<file path="src/rtl/wb_arbiter.sv">
// Writeback arbiter: round-robin grant of up to two result writes per cycle onto two registered ports.
// Optional statistics counters are enabled with `define WB_ARB_STATS_EN.
module wb_arbiter #(
  parameter int NUM_REQ  = 3,
  parameter int UID_BITS = 3
) (
  input  logic                clk,
  input  logic                rst,
  input  logic                flush_all,
  input  logic [NUM_REQ-1:0]  req_valid,
  input  logic [3:0]          req_waddr [NUM_REQ],
  input  logic [15:0]         req_data  [NUM_REQ],
  input  logic [UID_BITS-1:0] req_uid   [NUM_REQ],
  output logic [NUM_REQ-1:0]  req_ready,
  output logic [1:0]          wb_valid,
`ifdef WB_ARB_STATS_EN
  output logic [15:0]         stall_cnt,
  output logic [15:0]         wb_cnt,
`endif
  output logic [3:0]          wb_waddr  [2],
  output logic [15:0]         wb_data   [2],
  output logic [UID_BITS-1:0] wb_uid    [2]
);

  localparam int PTR_W = (NUM_REQ > 1) ? $clog2(NUM_REQ) : 1;

  typedef enum logic {ST_RUN, ST_FLUSH} state_t;

  state_t           state;
  logic [PTR_W-1:0] rr_ptr;
  logic [PTR_W-1:0] rr_ptr_nxt;
  logic [1:0]       port_use;
  logic [PTR_W-1:0] port_src [2];
  logic [PTR_W:0]   scan_sum;
  logic [PTR_W-1:0] scan_idx;
  logic             grant_on;

  assign grant_on = !rst && !flush_all && (state == ST_RUN);

  // Scan from rr_ptr; waddr 0 writes are acknowledged without taking a port.
  always_comb begin
    req_ready   = '0;
    port_use    = '0;
    port_src[0] = '0;
    port_src[1] = '0;
    rr_ptr_nxt  = rr_ptr;
    scan_sum    = '0;
    scan_idx    = '0;
    for (int k = 0; k < NUM_REQ; k++) begin
      scan_sum = {1'b0, rr_ptr} + (PTR_W+1)'(k);
      if (scan_sum >= (PTR_W+1)'(NUM_REQ))
        scan_sum = scan_sum - (PTR_W+1)'(NUM_REQ);
      scan_idx = scan_sum[PTR_W-1:0];
      if (grant_on && req_valid[scan_idx]) begin
        if (req_waddr[scan_idx] == 4'd0) begin
          req_ready[scan_idx] = 1'b1;
        end else if (!port_use[0]) begin
          port_use[0]         = 1'b1;
          port_src[0]         = scan_idx;
          req_ready[scan_idx] = 1'b1;
          rr_ptr_nxt = (scan_idx == PTR_W'(NUM_REQ-1)) ? '0 : scan_idx + 1'b1;
        end else if (!port_use[1] && (req_waddr[scan_idx] != req_waddr[port_src[0]])) begin
          port_use[1]         = 1'b1;
          port_src[1]         = scan_idx;
          req_ready[scan_idx] = 1'b1;
          rr_ptr_nxt = (scan_idx == PTR_W'(NUM_REQ-1)) ? '0 : scan_idx + 1'b1;
        end
      end
    end
  end

  always_ff @(posedge clk or posedge rst) begin
    if (rst) begin
      state    <= ST_RUN;
      rr_ptr   <= '0;
      wb_valid <= '0;
      for (int p = 0; p < 2; p++) begin
        wb_waddr[p] <= '0;
        wb_data[p]  <= '0;
        wb_uid[p]   <= '0;
      end
    end else begin
      // FLUSH lasts one cycle beyond the last cycle flush_all is seen high.
      state    <= flush_all ? ST_FLUSH : ST_RUN;
      rr_ptr   <= rr_ptr_nxt;
      wb_valid <= port_use;
      for (int p = 0; p < 2; p++) begin
        if (port_use[p]) begin
          wb_waddr[p] <= req_waddr[port_src[p]];
          wb_data[p]  <= req_data[port_src[p]];
          wb_uid[p]   <= req_uid[port_src[p]];
        end
      end
    end
  end

`ifdef WB_ARB_STATS_EN
  logic [16:0] wb_sum;
  assign wb_sum = {1'b0, wb_cnt} + 17'(wb_valid[0]) + 17'(wb_valid[1]);

  always_ff @(posedge clk or posedge rst) begin
    if (rst) begin
      stall_cnt <= '0;
      wb_cnt    <= '0;
    end else begin
      if (|(req_valid & ~req_ready) && (stall_cnt != 16'hFFFF))
        stall_cnt <= stall_cnt + 16'd1;
      wb_cnt <= wb_sum[16] ? 16'hFFFF : wb_sum[15:0];
    end
  end
`endif

endmodule
</file>
<file path="config.mk">
export PLATFORM = ihp-sg13g2
export DESIGN_NAME = wb_arbiter
export DESIGN_NICKNAME = d
export VERILOG_FILES = /design/src/rtl/wb_arbiter.sv
export SDC_FILE = /design/constraint.sdc
export NUM_CORES = 1
export LEC_CHECK = 0
export ABC_AREA = 1
export BUFFER_PORTS_ARGS = -buffer_cell sg13g2_buf_4
export CORE_MARGIN = 20
export CORE_UTILIZATION = 55
export DETAILED_ROUTE_END_ITERATION = 7
export MAX_ROUTING_LAYER = Metal4
export PLACE_DENSITY = 0.87
export SLEW_MARGIN = 20
export SYNTH_ARGS = -nofsm -noshare
export SYNTH_HDL_FRONTEND = slang
export SYNTH_SLANG_ARGS = --single-unit
</file>
<file path="constraint.sdc">
create_clock -name clk -period 2.4 [get_ports clk]
set_input_delay 0.24 -clock clk [delete_from_list [all_inputs] [get_ports clk]]
set_output_delay 0.24 -clock clk [all_outputs]
set_load 0.02 [all_outputs]
</file>
==> impl_metrics.py, run 1 <==
metrics = {
    "run_status": {
        "status": "finished, violations left",
        "violations": "negative setup slack",
    },
    "yosys": {
        "synth_seq_cells": 51,
        "synth_flop_cell": "dfrbpq_1",
        "ys_seq_area_share_pct": 33.1,
        "netlist_instances": 628,
        "synth.top_cell.area_share_pct": 33.1,
        "synthTopCellsByCount": "nand2_1 (152), inv_1 (78), nand3_1 (76)",
        "synth.area.top_cells": "dfrbpq_1 (33%), nand2_1 (15%), nand3_1 (9.1%)",
        "synth_most_common_cell": "nand2_1",
        "yosys_warnings": 1,
        "syn_area_per_cell_sq_um": 12.0,
        "syn_area_sq_mm": 0.00754,
        "syn-num-nets": 703,
        "yosysTopAreaCell": "dfrbpq_1",
        "ys_types": 28,
    },
    "clocking": {
        "ctsHoldBuffers": 0,
        "clk_pin_slew_ns": 0.05,
        "cts_root_buffer": "buf_4",
        "cts_buffers": 9,
        "clk_latency_ns": 0.24,
        "cts_tree": "built",
        "cts_buffer_depth": 2,
        "cts_sinks": 51,
        "cts_htree_levels": 3,
    },
    "cells_and_area": {
        "antenna_cells": 0,
        "layout.cells.non_filler": 865,
        "stdcell_area_sq_mm": 0.0106,
        "syn2layout_area_growth_pct": 40.5,
        "fin_nets": 937,
        "final_layout_size_suffix_gt1_share_pct": 32.8,
        "final_util_pct": 80.1,
    },
    "detailed_routing": {
        "drt-metal2-wl_um": 11400,
        "route.detailed.drc": 0,
        "wl_metal4_um": 2250,
        "drtIter0Drc": 556,
        "dr.pass1.iters": 5,
        "vias": 5376,
        "routed_wl_um": 23000,
        "route.metal3.wl_um": 9260,
        "viasPerCell": 6.22,
        "drt-wirelength-per-cell_um": 26.5,
        "ant_nets": 0,
    },
    "timing": {
        "max_slew_margin_pct": 88.1,
        "fin_ws_ns": -0.279,
        "tightest_slew_ns": 0.299,
        "setup_viol": 26,
        "drv_fanout": 0,
        "period_needed_ns": 2.68,
        "finClkSkew_ns": 0.00774,
        "final_hold_viol_count": 0,
        "slew_violations": 0,
        "rsz0062_at_grt": "yes",
        "holdWs_ns": 0.0965,
        "max_freq_mhz": 373,
        "period_share_pct": 112,
    },
    "worst_setup_path": {
        "r2r_cells": 25,
        "path_class": "flop to flop",
        "r2r_end": "wb_data[11]",
        "ff2ff_setup_slack_ns": -0.28,
        "path_max_fanout": 8,
        "cp-start-kind": "flop",
        "crit_arrival_ns": 2.80,
        "cp.required_ns": 2.52,
        "end_kind": "flop",
        "r2r-start": "rr_ptr[1]",
    },
    "placement": {
        "dpl_cell_area_sq_mm": 0.00970,
        "hpwl_um": 17300,
        "gp_congestion": 0.680,
        "io_buffers": 125,
        "dp_cells": 801,
    },
    "die": {
        "die_y_um": 157,
        "taps": 0,
        "start_util_pct": 57.0,
        "die_x_um": 157,
        "core.rowCount": 30,
        "dieArea_sq_mm": 0.0247,
        "pin_count": 126,
        "coreArea_sq_mm": 0.0132,
    },
    "worst_hold_path": {
        "min_path_cells": 1,
        "min_to": "state",
        "worstHoldStart": "flush_all",
        "min_path_type": "input pin to flop",
    },
    "pwr": {
        "p_leak_nw": 266,
        "power_frac_comb_pct": 51.7,
        "p_per_area_mw_per_mm2": 427,
        "ir_drop_uv": 13500,
        "p_clk_share_pct": 7.7,
        "cell_internal_pwr_mw": 2.88,
        "p_sw_mw": 1.64,
        "swShare_pct": 36.2,
        "p_seq_share_pct": 40.6,
    },
    "grt": {
        "grt_overflow": 0,
        "first_global_vias": 4904,
        "grtUsageTotal_pct": 16.1,
        "grt_pass1_wl_um": 32900,
        "antenna_found_initial": 0,
        "grt_util_metal2_pct": 30.8,
        "top_usage_layer": "Metal2",
        "gr-usage-metal3_pct": 16.9,
        "grtUsagemetal4_pct": 0.432,
        "grt_max_degree": 9,
    },
    "job": {
        "drv_cap": 0,
    },
}
per-layer routing:
layer	vias to the layer above	part of all wire, %
Metal5	-	0
Metal4	0	9.8
Metal3	408	40
Metal2	2429	50
Metal1	2539	-
logic make-up (layout without fill, tap and decap cells):
| kind of cell | Yosys count | count (layout) | synth area share, % |
|---|---|---|---|
| compound gates | 80 | 80 | 11.2 |
| xor+xnor | 7 | 7 | 1.35 |
| buf+inv | 115 | 352 | 11.1 |
| flops | 51 | 51 | 33.1 |
| mux | 10 | 10 | 2.41 |
| simple gates | 365 | 365 | 40.8 |
state kept, by name (all words and copies together) (netlist names):
name / cells
wb_uid: 6
rr_ptr: 2
state: 1
wb_data: 32
wb_waddr: 8
wb_valid: 2
cell type report:
class	instances	area, sq um
inverters	84	481
clock buffers	9	131
multi-input cells	462	4320
clock inverters	5	27.2
fillers	522	2640
flip-flops and latches	51	2500
repair buffers	254	3130
cells in the final DEF, fill, tap and decap left out:
cell type,n
nand2b_1,11
nand4_1,3
nand3_1,76
buf_4,141
buf_16,1
nand3b_1,1
a21oi_2,2
nor3_1,2
inv_4,3
buf_8,15
nor2_1,46
buf_1,82
nor3_2,3
nor2_2,28
nand2_1,132
inv_1,82
dfrbpq_2,2
mux2_1,10
buf_2,24
inv_2,4
a21oi_1,31
xnor2_1,6
nor2b_2,3
xor2_1,1
a221oi_1,16
nor2b_1,3
o21ai_1,16
nand2_2,57
dfrbpq_1,49
a21o_2,1
a22oi_1,14
critical path, cell delays in order (launching register included):
cell and delay (ns):
dfrbpq_2 0.24, xor2_1 0.20, buf_2 0.17, nor2_2 0.06
nor2_2 0.09, nand2_2 0.08, nor2_2 0.08, nor2b_2 0.06
nand2_2 0.04, nand2_2 0.15, nor2_1 0.11, nand2_1 0.08
nand2_2 0.04, xnor2_1 0.10, nor2_2 0.06, nand2_2 0.05
buf_1 0.08, nand4_1 0.20, nand2_2 0.11, nand2_2 0.09
buf_8 0.10, buf_2 0.08, nand2_1 0.05, nand3_1 0.11
nand2_2 0.07, nand2_2 0.05
metrics by stage:
stage	power (mW)	setup WS, ns	TNS, ns
after detailed placement	3.87	-0.109	-1.25
after CTS	4.31	-0.0261	-0.0261
after floorplan	3.00	0.409	0
final	4.52	-0.279	-5.28
after global routing	4.75	-0.412	-10.36
after global placement	3.81	0.0760	0
how the worst max path moves through the flow:
stage | from | endpoint | slack [ns] | depth (start not counted)
2_1_floorplan | rr_ptr[1] | wb_data[10] | 0.41 | 26
3_3_place_gp | rr_ptr[1] | wb_data[5] | 0.08 | 26
3_5_place_dp | rr_ptr[1] | wb_data[13] | -0.11 | 23
4_1_cts | rr_ptr[1] | req_ready[1] | -0.03 | 21
5_1_grt | rr_ptr[0] | wb_data[11] | -0.41 | 25
6_report | rr_ptr[1] | wb_data[11] | -0.28 | 25
repair_timing:
item	in CTS	in global routing
endpoints found under the hold margin	0	0
gates resized for setup	26	54
pin swaps	10	10
endpoints found under the setup margin	25	50
setup buffers	21	31
power groups by stage:
stage | clock network (mW) | logic [mW] | registers [mW]
floorplan | 0 | 1.00 | 2.00
global placement | 0 | 1.97 | 1.84
detailed placement | 0 | 2.03 | 1.84
CTS | 0.345 | 2.13 | 1.83
global route | 0.381 | 2.51 | 1.86
finish | 0.348 | 2.34 | 1.84
Power figures use the tool's default switching activity.
==> inputs of run 2 (changes only) <==
GPL_TIMING_DRIVEN = 0   (was default)
PLACE_DENSITY = 0.83   (was 0.87)
RECOVER_POWER = 25   (was default)
==> run 2 against run 1 <==
  * The flow still finishes with violations (negative setup slack)
  * Critical path depth up 4
  * Count of clock-buffer cells in the layout unchanged
  * Highest routed layer unchanged
  * Clock skew is 0.0021 ns lower
  * Register-to-register slack is essentially flat
  * Critical endpoint is now wb_data[10]
  * Global-route usage rose by 1.8 points
  * Hold slack better by 0.11 ns
  * Via count up 4.6%
==> impl_metrics.py, run 2 (synthesis gave the netlist of run 1 again) <==
metrics = {
    "run_status": {
        "status": "finished, violations left",
        "violations": "negative setup slack",
    },
    "placement": {
        "gp_congestion": 0.638,
        "hpwl_um": 18300,
        "dpl_cell_area_sq_mm": 0.00962,
        "io_buffers": 125,
    },
    "worst_setup_path": {
        "r2r-start": "rr_ptr[1]",
        "path_max_fanout": 8,
        "cp-start-kind": "flop",
        "ff2ff_setup_slack_ns": -0.28,
        "slowest_delay_ns": 0.21,
        "crit_buf_inv": 14,
        "crit_slowest_cell": "dfrbpq_1",
        "end_kind": "flop",
        "cp.required_ns": 2.52,
        "cp_top_family": "simple AND/OR/NAND/NOR gates",
        "crit_top_cell": "buf_1",
        "path_class": "flop to flop",
        "crit_arrival_ns": 2.80,
        "r2r_cells": 29,
        "r2r_end": "wb_data[10]",
    },
    "grt": {
        "grt_overflow": 0,
        "grt_max_degree": 9,
        "first_global_vias": 5147,
        "antenna_found_initial": 0,
        "grt_pass1_wl_um": 35800,
        "grtUsageTotal_pct": 18.0,
    },
    "timing": {
        "period_share_pct": 112,
        "slew_violations": 0,
        "rsz0062_at_grt": "yes",
        "max_freq_mhz": 373,
        "finClkSkew_ns": 0.00566,
        "fin_ws_ns": -0.279,
        "period_needed_ns": 2.68,
        "max_slew_margin_pct": 88.8,
        "tightest_slew_ns": 0.280,
        "final_hold_viol_count": 0,
        "setup_viol": 32,
        "drv_fanout": 0,
        "holdWs_ns": 0.204,
    },
    "worst_hold_path": {
        "min_to": "wb_waddr[6]",
        "min_path_cells": 3,
        "min_path_type": "input pin to flop",
        "worstHoldStart": "req_waddr[6]",
    },
    "detailed_routing": {
        "vias": 5625,
        "route.metal3.wl_um": 10800,
        "dr.pass1.iters": 5,
        "drt-metal2-wl_um": 12100,
        "routed_wl_um": 26100,
        "ant_nets": 0,
        "viasPerCell": 6.46,
        "wl_metal4_um": 3190,
        "drt-wirelength-per-cell_um": 29.9,
        "route.detailed.drc": 0,
        "drtIter0Drc": 544,
    },
    "cells_and_area": {
        "mostFrequentLayoutCell": "buf_4",
        "seqCellArea_sq_mm": 0.00250,
        "largestRegisters": "wb_data x32, wb_waddr x8, wb_uid x6",
        "stdcell_area_sq_mm": 0.0110,
        "final_util_pct": 83.0,
        "multiInputGateArea_sq_mm": 0.00440,
        "antenna_cells": 0,
        "final_layout_size_suffix_gt1_share_pct": 35.4,
        "fin_nets": 943,
        "final_cell_mix": "buf_4 (140), nand2_1 (121), inv_1 (82)",
        "nFillCells": 465,
        "largest_reg_flops": 32,
        "largest-register": "wb_data",
        "syn2layout_area_growth_pct": 45.6,
    },
    "pwr": {
        "p_per_area_mw_per_mm2": 437,
        "p_leak_nw": 257,
        "power_frac_comb_pct": 54.8,
        "p_clk_share_pct": 7.5,
        "swShare_pct": 36.7,
        "p_seq_share_pct": 37.8,
        "p_sw_mw": 1.76,
        "cell_internal_pwr_mw": 3.03,
        "ir_drop_uv": 6970,
    },
    "die": {
        "die_x_um": 157,
        "coreArea_sq_mm": 0.0132,
        "dieArea_sq_mm": 0.0247,
        "pin_count": 126,
        "taps": 0,
        "start_util_pct": 57.0,
        "die_y_um": 157,
        "core.rowCount": 30,
    },
    "clocking": {
        "clk_latency_ns": 0.24,
        "clk_pin_slew_ns": 0.05,
        "ctsHoldBuffers": 0,
        "cts_buffer_depth": 2,
        "cts_root_buffer": "buf_4",
        "cts_htree_levels": 3,
        "cts_sinks": 51,
        "cts_tree": "built",
        "cts_buffers": 9,
    },
    "job": {
        "drv_cap": 0,
    },
}
==> run 2: cell count changes in the layout (fill, tap and decap cells not counted), sizes merged <==
cell	previous run	this run
buf	263	267
dlygate4sd2	0	2
==> run 2: worst register-to-register path, delay by kind of cell (launching register included) <==
kind | cells | stage delay, ns
buffers and inverters | 14 | 1.09
flip-flops | 1 | 0.21
AND/OR/NAND/NOR | 14 | 1.17
XOR/XNOR | 1 | 0.11
==> run 2: layout make-up <==
class                   count  share of cell area, %
multi-input cells         462                   40.1
repair buffers            230                   27.7
clock inverters             5                  0.248
clock buffers               9                   1.19
inverters                  84                   4.51
plain buffers              30                   3.46
flip-flops and latches     51                   22.8
==> run 2: power by group through the flow <==
stage / Sequential [mW] / Combinational [mW] / Clock (mW)
floorplan: 2.00 / 1.00 / 0
global placement: 1.81 / 1.99 / 0
detailed placement: 1.82 / 2.10 / 0
CTS: 1.80 / 2.38 / 0.355
global route: 1.83 / 2.79 / 0.386
finish: 1.81 / 2.63 / 0.357
==> run 2: how the worst max path moves through the flow <==
stage / start / to / slack (ns) / cells past startpoint
floorplan: rr_ptr[1] / wb_data[10] / 0.41 / 26
global placement: rr_ptr[0] / wb_data[11] / 0.0002 / 21
detailed placement: rr_ptr[1] / wb_data[11] / -0.60 / 29
CTS: rr_ptr[0] / req_ready[1] / -0.09 / 23
global route: rr_ptr[1] / wb_data[10] / -0.42 / 29
finish: rr_ptr[1] / wb_data[10] / -0.28 / 29
==> run 2: repair_timing <==
item,4_1_cts,5_1_grt
pin swaps,27,31
endpoints found under the setup margin,50,51
setup buffers,45,24
resized for setup,57,74
==> run 2: layer usage <==
| metal | vias up | part of all wire [%] | GRT usage, % |
|---|---|---|---|
| Metal1 | 2554 | - | - |
| Metal2 | 2554 | 46 | 32.1 |
| Metal3 | 517 | 41 | 19.8 |
| Metal4 | 0 | 12 | 1.39 |
| Metal5 | - | 0 | - |
==> run 2: per-stage QoR <==
stage          worst slack, ns  power (mW)  std cells  TNS, ns
3_3_place_gp          0.000232        3.80        753        0
6_report                -0.279        4.79        871    -6.44
5_1_grt                 -0.416        5.01        871   -12.15
2_1_floorplan            0.409        3.00        628        0
3_5_place_dp            -0.601        3.92        790   -15.88
4_1_cts                -0.0914        4.54        849   -0.943
==> inputs of run 3 (changes only) <==
SETUP_SLACK_MARGIN = 0.1   (was default)
==> run 3 against run 2 <==
  * The run still ends with negative setup slack unresolved
  * Critical path depth shrank 7
  * Die area unchanged
  * Hold slack got worse by 0.0095 ns
  * Largest power group unchanged
  * Clock power barely moved
  * Register-to-register slack worse by 0.14 ns
  * Combinational power rose by 7%
  * Largest cell class unchanged
  * Maximum frequency shrank 6.7%
  * Highest routed layer unchanged
==> impl_metrics.py, run 3 (synthesis gave the netlist of run 1 again) <==
metrics = {
    "run_status": {
        "status": "finished, violations left",
        "violations": "negative setup slack",
    },
    "pwr": {
        "total_power_mw": 4.99,
        "p_per_area_mw_per_mm2": 443,
        "ir_drop_uv": 11300,
        "p_leak_nw": 253,
    },
    "timing": {
        "finClkSkew_ns": 0.00503,
        "setup_viol": 47,
        "setup_tns_ns": -14.02,
        "max_freq_mhz": 348,
        "period_needed_ns": 2.87,
        "drv_fanout": 0,
        "rsz0062_at_grt": "yes",
        "period_share_pct": 120,
        "fin_ws_ns": -0.471,
        "max_slew_margin_pct": 84.4,
        "final_hold_viol_count": 0,
        "slew_violations": 0,
        "tightest_slew_ns": 0.392,
    },
    "worst_setup_path": {
        "path_class": "flop to output port",
        "cp_top_family": "simple AND/OR/NAND/NOR gates",
        "crit_slowest_cell": "dfrbpq_1",
        "path_cells": "buf_8, buf_1, nand2_2, nor2_1, nor2_1, nand2_1, nor2_1, nand2_1, nand2_2, nand2_2, nand2_2, nand2_1, nor2b_1, nor3_1, nor2_1, nor2b_2, nand2_2, nand2_2, nand3_1, nand3_1, nand2_2, buf_8",
        "path_max_fanout": 7,
        "crit_top_cell": "nand2_2",
        "crit_buf_inv": 3,
        "crit_arrival_ns": 2.63,
        "end_kind": "output port",
        "cp.required_ns": 2.16,
        "slowest_delay_ns": 0.20,
        "cp-start-kind": "flop",
    },
    "cells_and_area": {
        "largest-register": "wb_data",
        "final_cell_mix": "buf_4 (135), nand2_1 (127), buf_1 (90)",
        "final_layout_size_suffix_gt1_share_pct": 34.9,
        "fin_nets": 960,
        "mostFrequentLayoutCell": "buf_4",
        "antenna_cells": 0,
        "nFillCells": 407,
        "largestRegisters": "wb_data x32, wb_waddr x8, wb_uid x6",
        "syn2layout_area_growth_pct": 49.4,
        "largest_reg_flops": 32,
    },
    "detailed_routing": {
        "viasPerCell": 6.75,
        "route.metal3.wl_um": 11600,
        "route.detailed.drc": 0,
        "drt-metal2-wl_um": 12400,
        "dr.pass1.iters": 5,
        "routed_wl_um": 28200,
        "ant_nets": 0,
        "drt-wirelength-per-cell_um": 31.7,
        "drtIter0Drc": 816,
        "wl_metal4_um": 4180,
        "vias": 5997,
    },
    "clocking": {
        "cts_buffers": 9,
        "clk_latency_ns": 0.24,
        "cts_buffer_depth": 2,
        "clk_pin_slew_ns": 0.06,
        "cts_tree": "built",
        "cts_sinks": 51,
        "cts_htree_levels": 3,
        "cts_root_buffer": "buf_4",
    },
    "grt": {
        "grt_pass1_wl_um": 36200,
        "grt_max_degree": 9,
        "first_global_vias": 5165,
        "grt_overflow": 0,
        "antenna_found_initial": 0,
        "grtUsageTotal_pct": 18.2,
    },
    "die": {
        "start_util_pct": 57.0,
        "coreArea_sq_mm": 0.0132,
        "die_x_um": 157,
        "dieArea_sq_mm": 0.0247,
        "core.rowCount": 30,
        "die_y_um": 157,
        "taps": 0,
        "pin_count": 126,
    },
    "job": {
        "drv_cap": 0,
    },
    "placement": {
        "io_buffers": 125,
        "hpwl_um": 18300,
        "gp_congestion": 0.638,
    },
    "worst_hold_path": {
        "min_path_type": "input pin to flop",
    },
}
## run 3: changes by cell type in the layout (fill, tap and decap cells not counted), moves of 5 or more
cell,delta
buf_1,+13
buf_16,+5
buf_4,-5
nand2_1,+6
nand2_2,-6
## run 3: final cells by class
cell class / count / area [sq um] / share of cell area, %
Buffer: 31 / 472 / 4.19
Clock buffer: 9 / 131 / 1.16
Clock inverter: 5 / 27.2 / 0.242
Inverter: 84 / 501 / 4.45
Multi-Input combinational cell: 462 / 4380 / 38.9
Sequential cell: 51 / 2500 / 22.2
Timing Repair Buffer: 246 / 3250 / 28.9
## run 3: path summary, 6_finish.rpt
check	from	endpoint	slack, ns	cells after the start
max	rr_ptr[1]	req_ready[0]	-0.47	22
min	req_waddr[7]	wb_waddr[7]	0.19	3
max reg2reg	rr_ptr[1]	wb_data[11]	-0.42	29
min reg2reg	wb_data[8]	wb_data[8]	0.30	2
max in group asynchronous	rst	wb_data[24]	1.21	5
min in group asynchronous	rst	wb_data[8]	0.59	3
## run 3: metal layers
layer | vias to the layer above | part of all wire (%) | global-route usage, %
Metal3 | 674 | 41 | 20.0
Metal1 | 2580 | - | -
Metal5 | - | 0 | -
Metal4 | 0 | 15 | 1.02
Metal2 | 2743 | 44 | 33.1
## run 3: worst min-delay path, stage by stage
cell,delay (ns)
buf_4,0.07
nand2_1,0.04
a22oi_1,0.05
## run 3: metrics by stage
stage	instances	instance area [sq um]	util (%)	hold WS (ns)	setup slack [ns]
after floorplan	628	7540	-	0.272	0.409
after global placement	753	9350	70.7	0.285	0.000232
after detailed placement	790	9620	72.7	0.286	-0.601
after CTS	854	10500	79.7	0.0841	-0.0892
after global routing	888	11300	85.1	0.184	-0.575
final	888	11300	85.1	0.194	-0.471
## run 3: where the power goes
group | switching (mW) | total [mW] | internal (mW)
clock | 0.214 | 0.360 | 0.145
sequential | 0.145 | 1.82 | 1.67
combinational | 1.50 | 2.81 | 1.31
total | 1.86 | 4.99 | 3.13
## run 3: what timing repair did
action,in CTS,in global routing
resized for setup,75,69
setup buffers,50,34
cloned,0,0
pin swaps,28,30
hold buffers,0,0
endpoints found under the setup margin,52,52
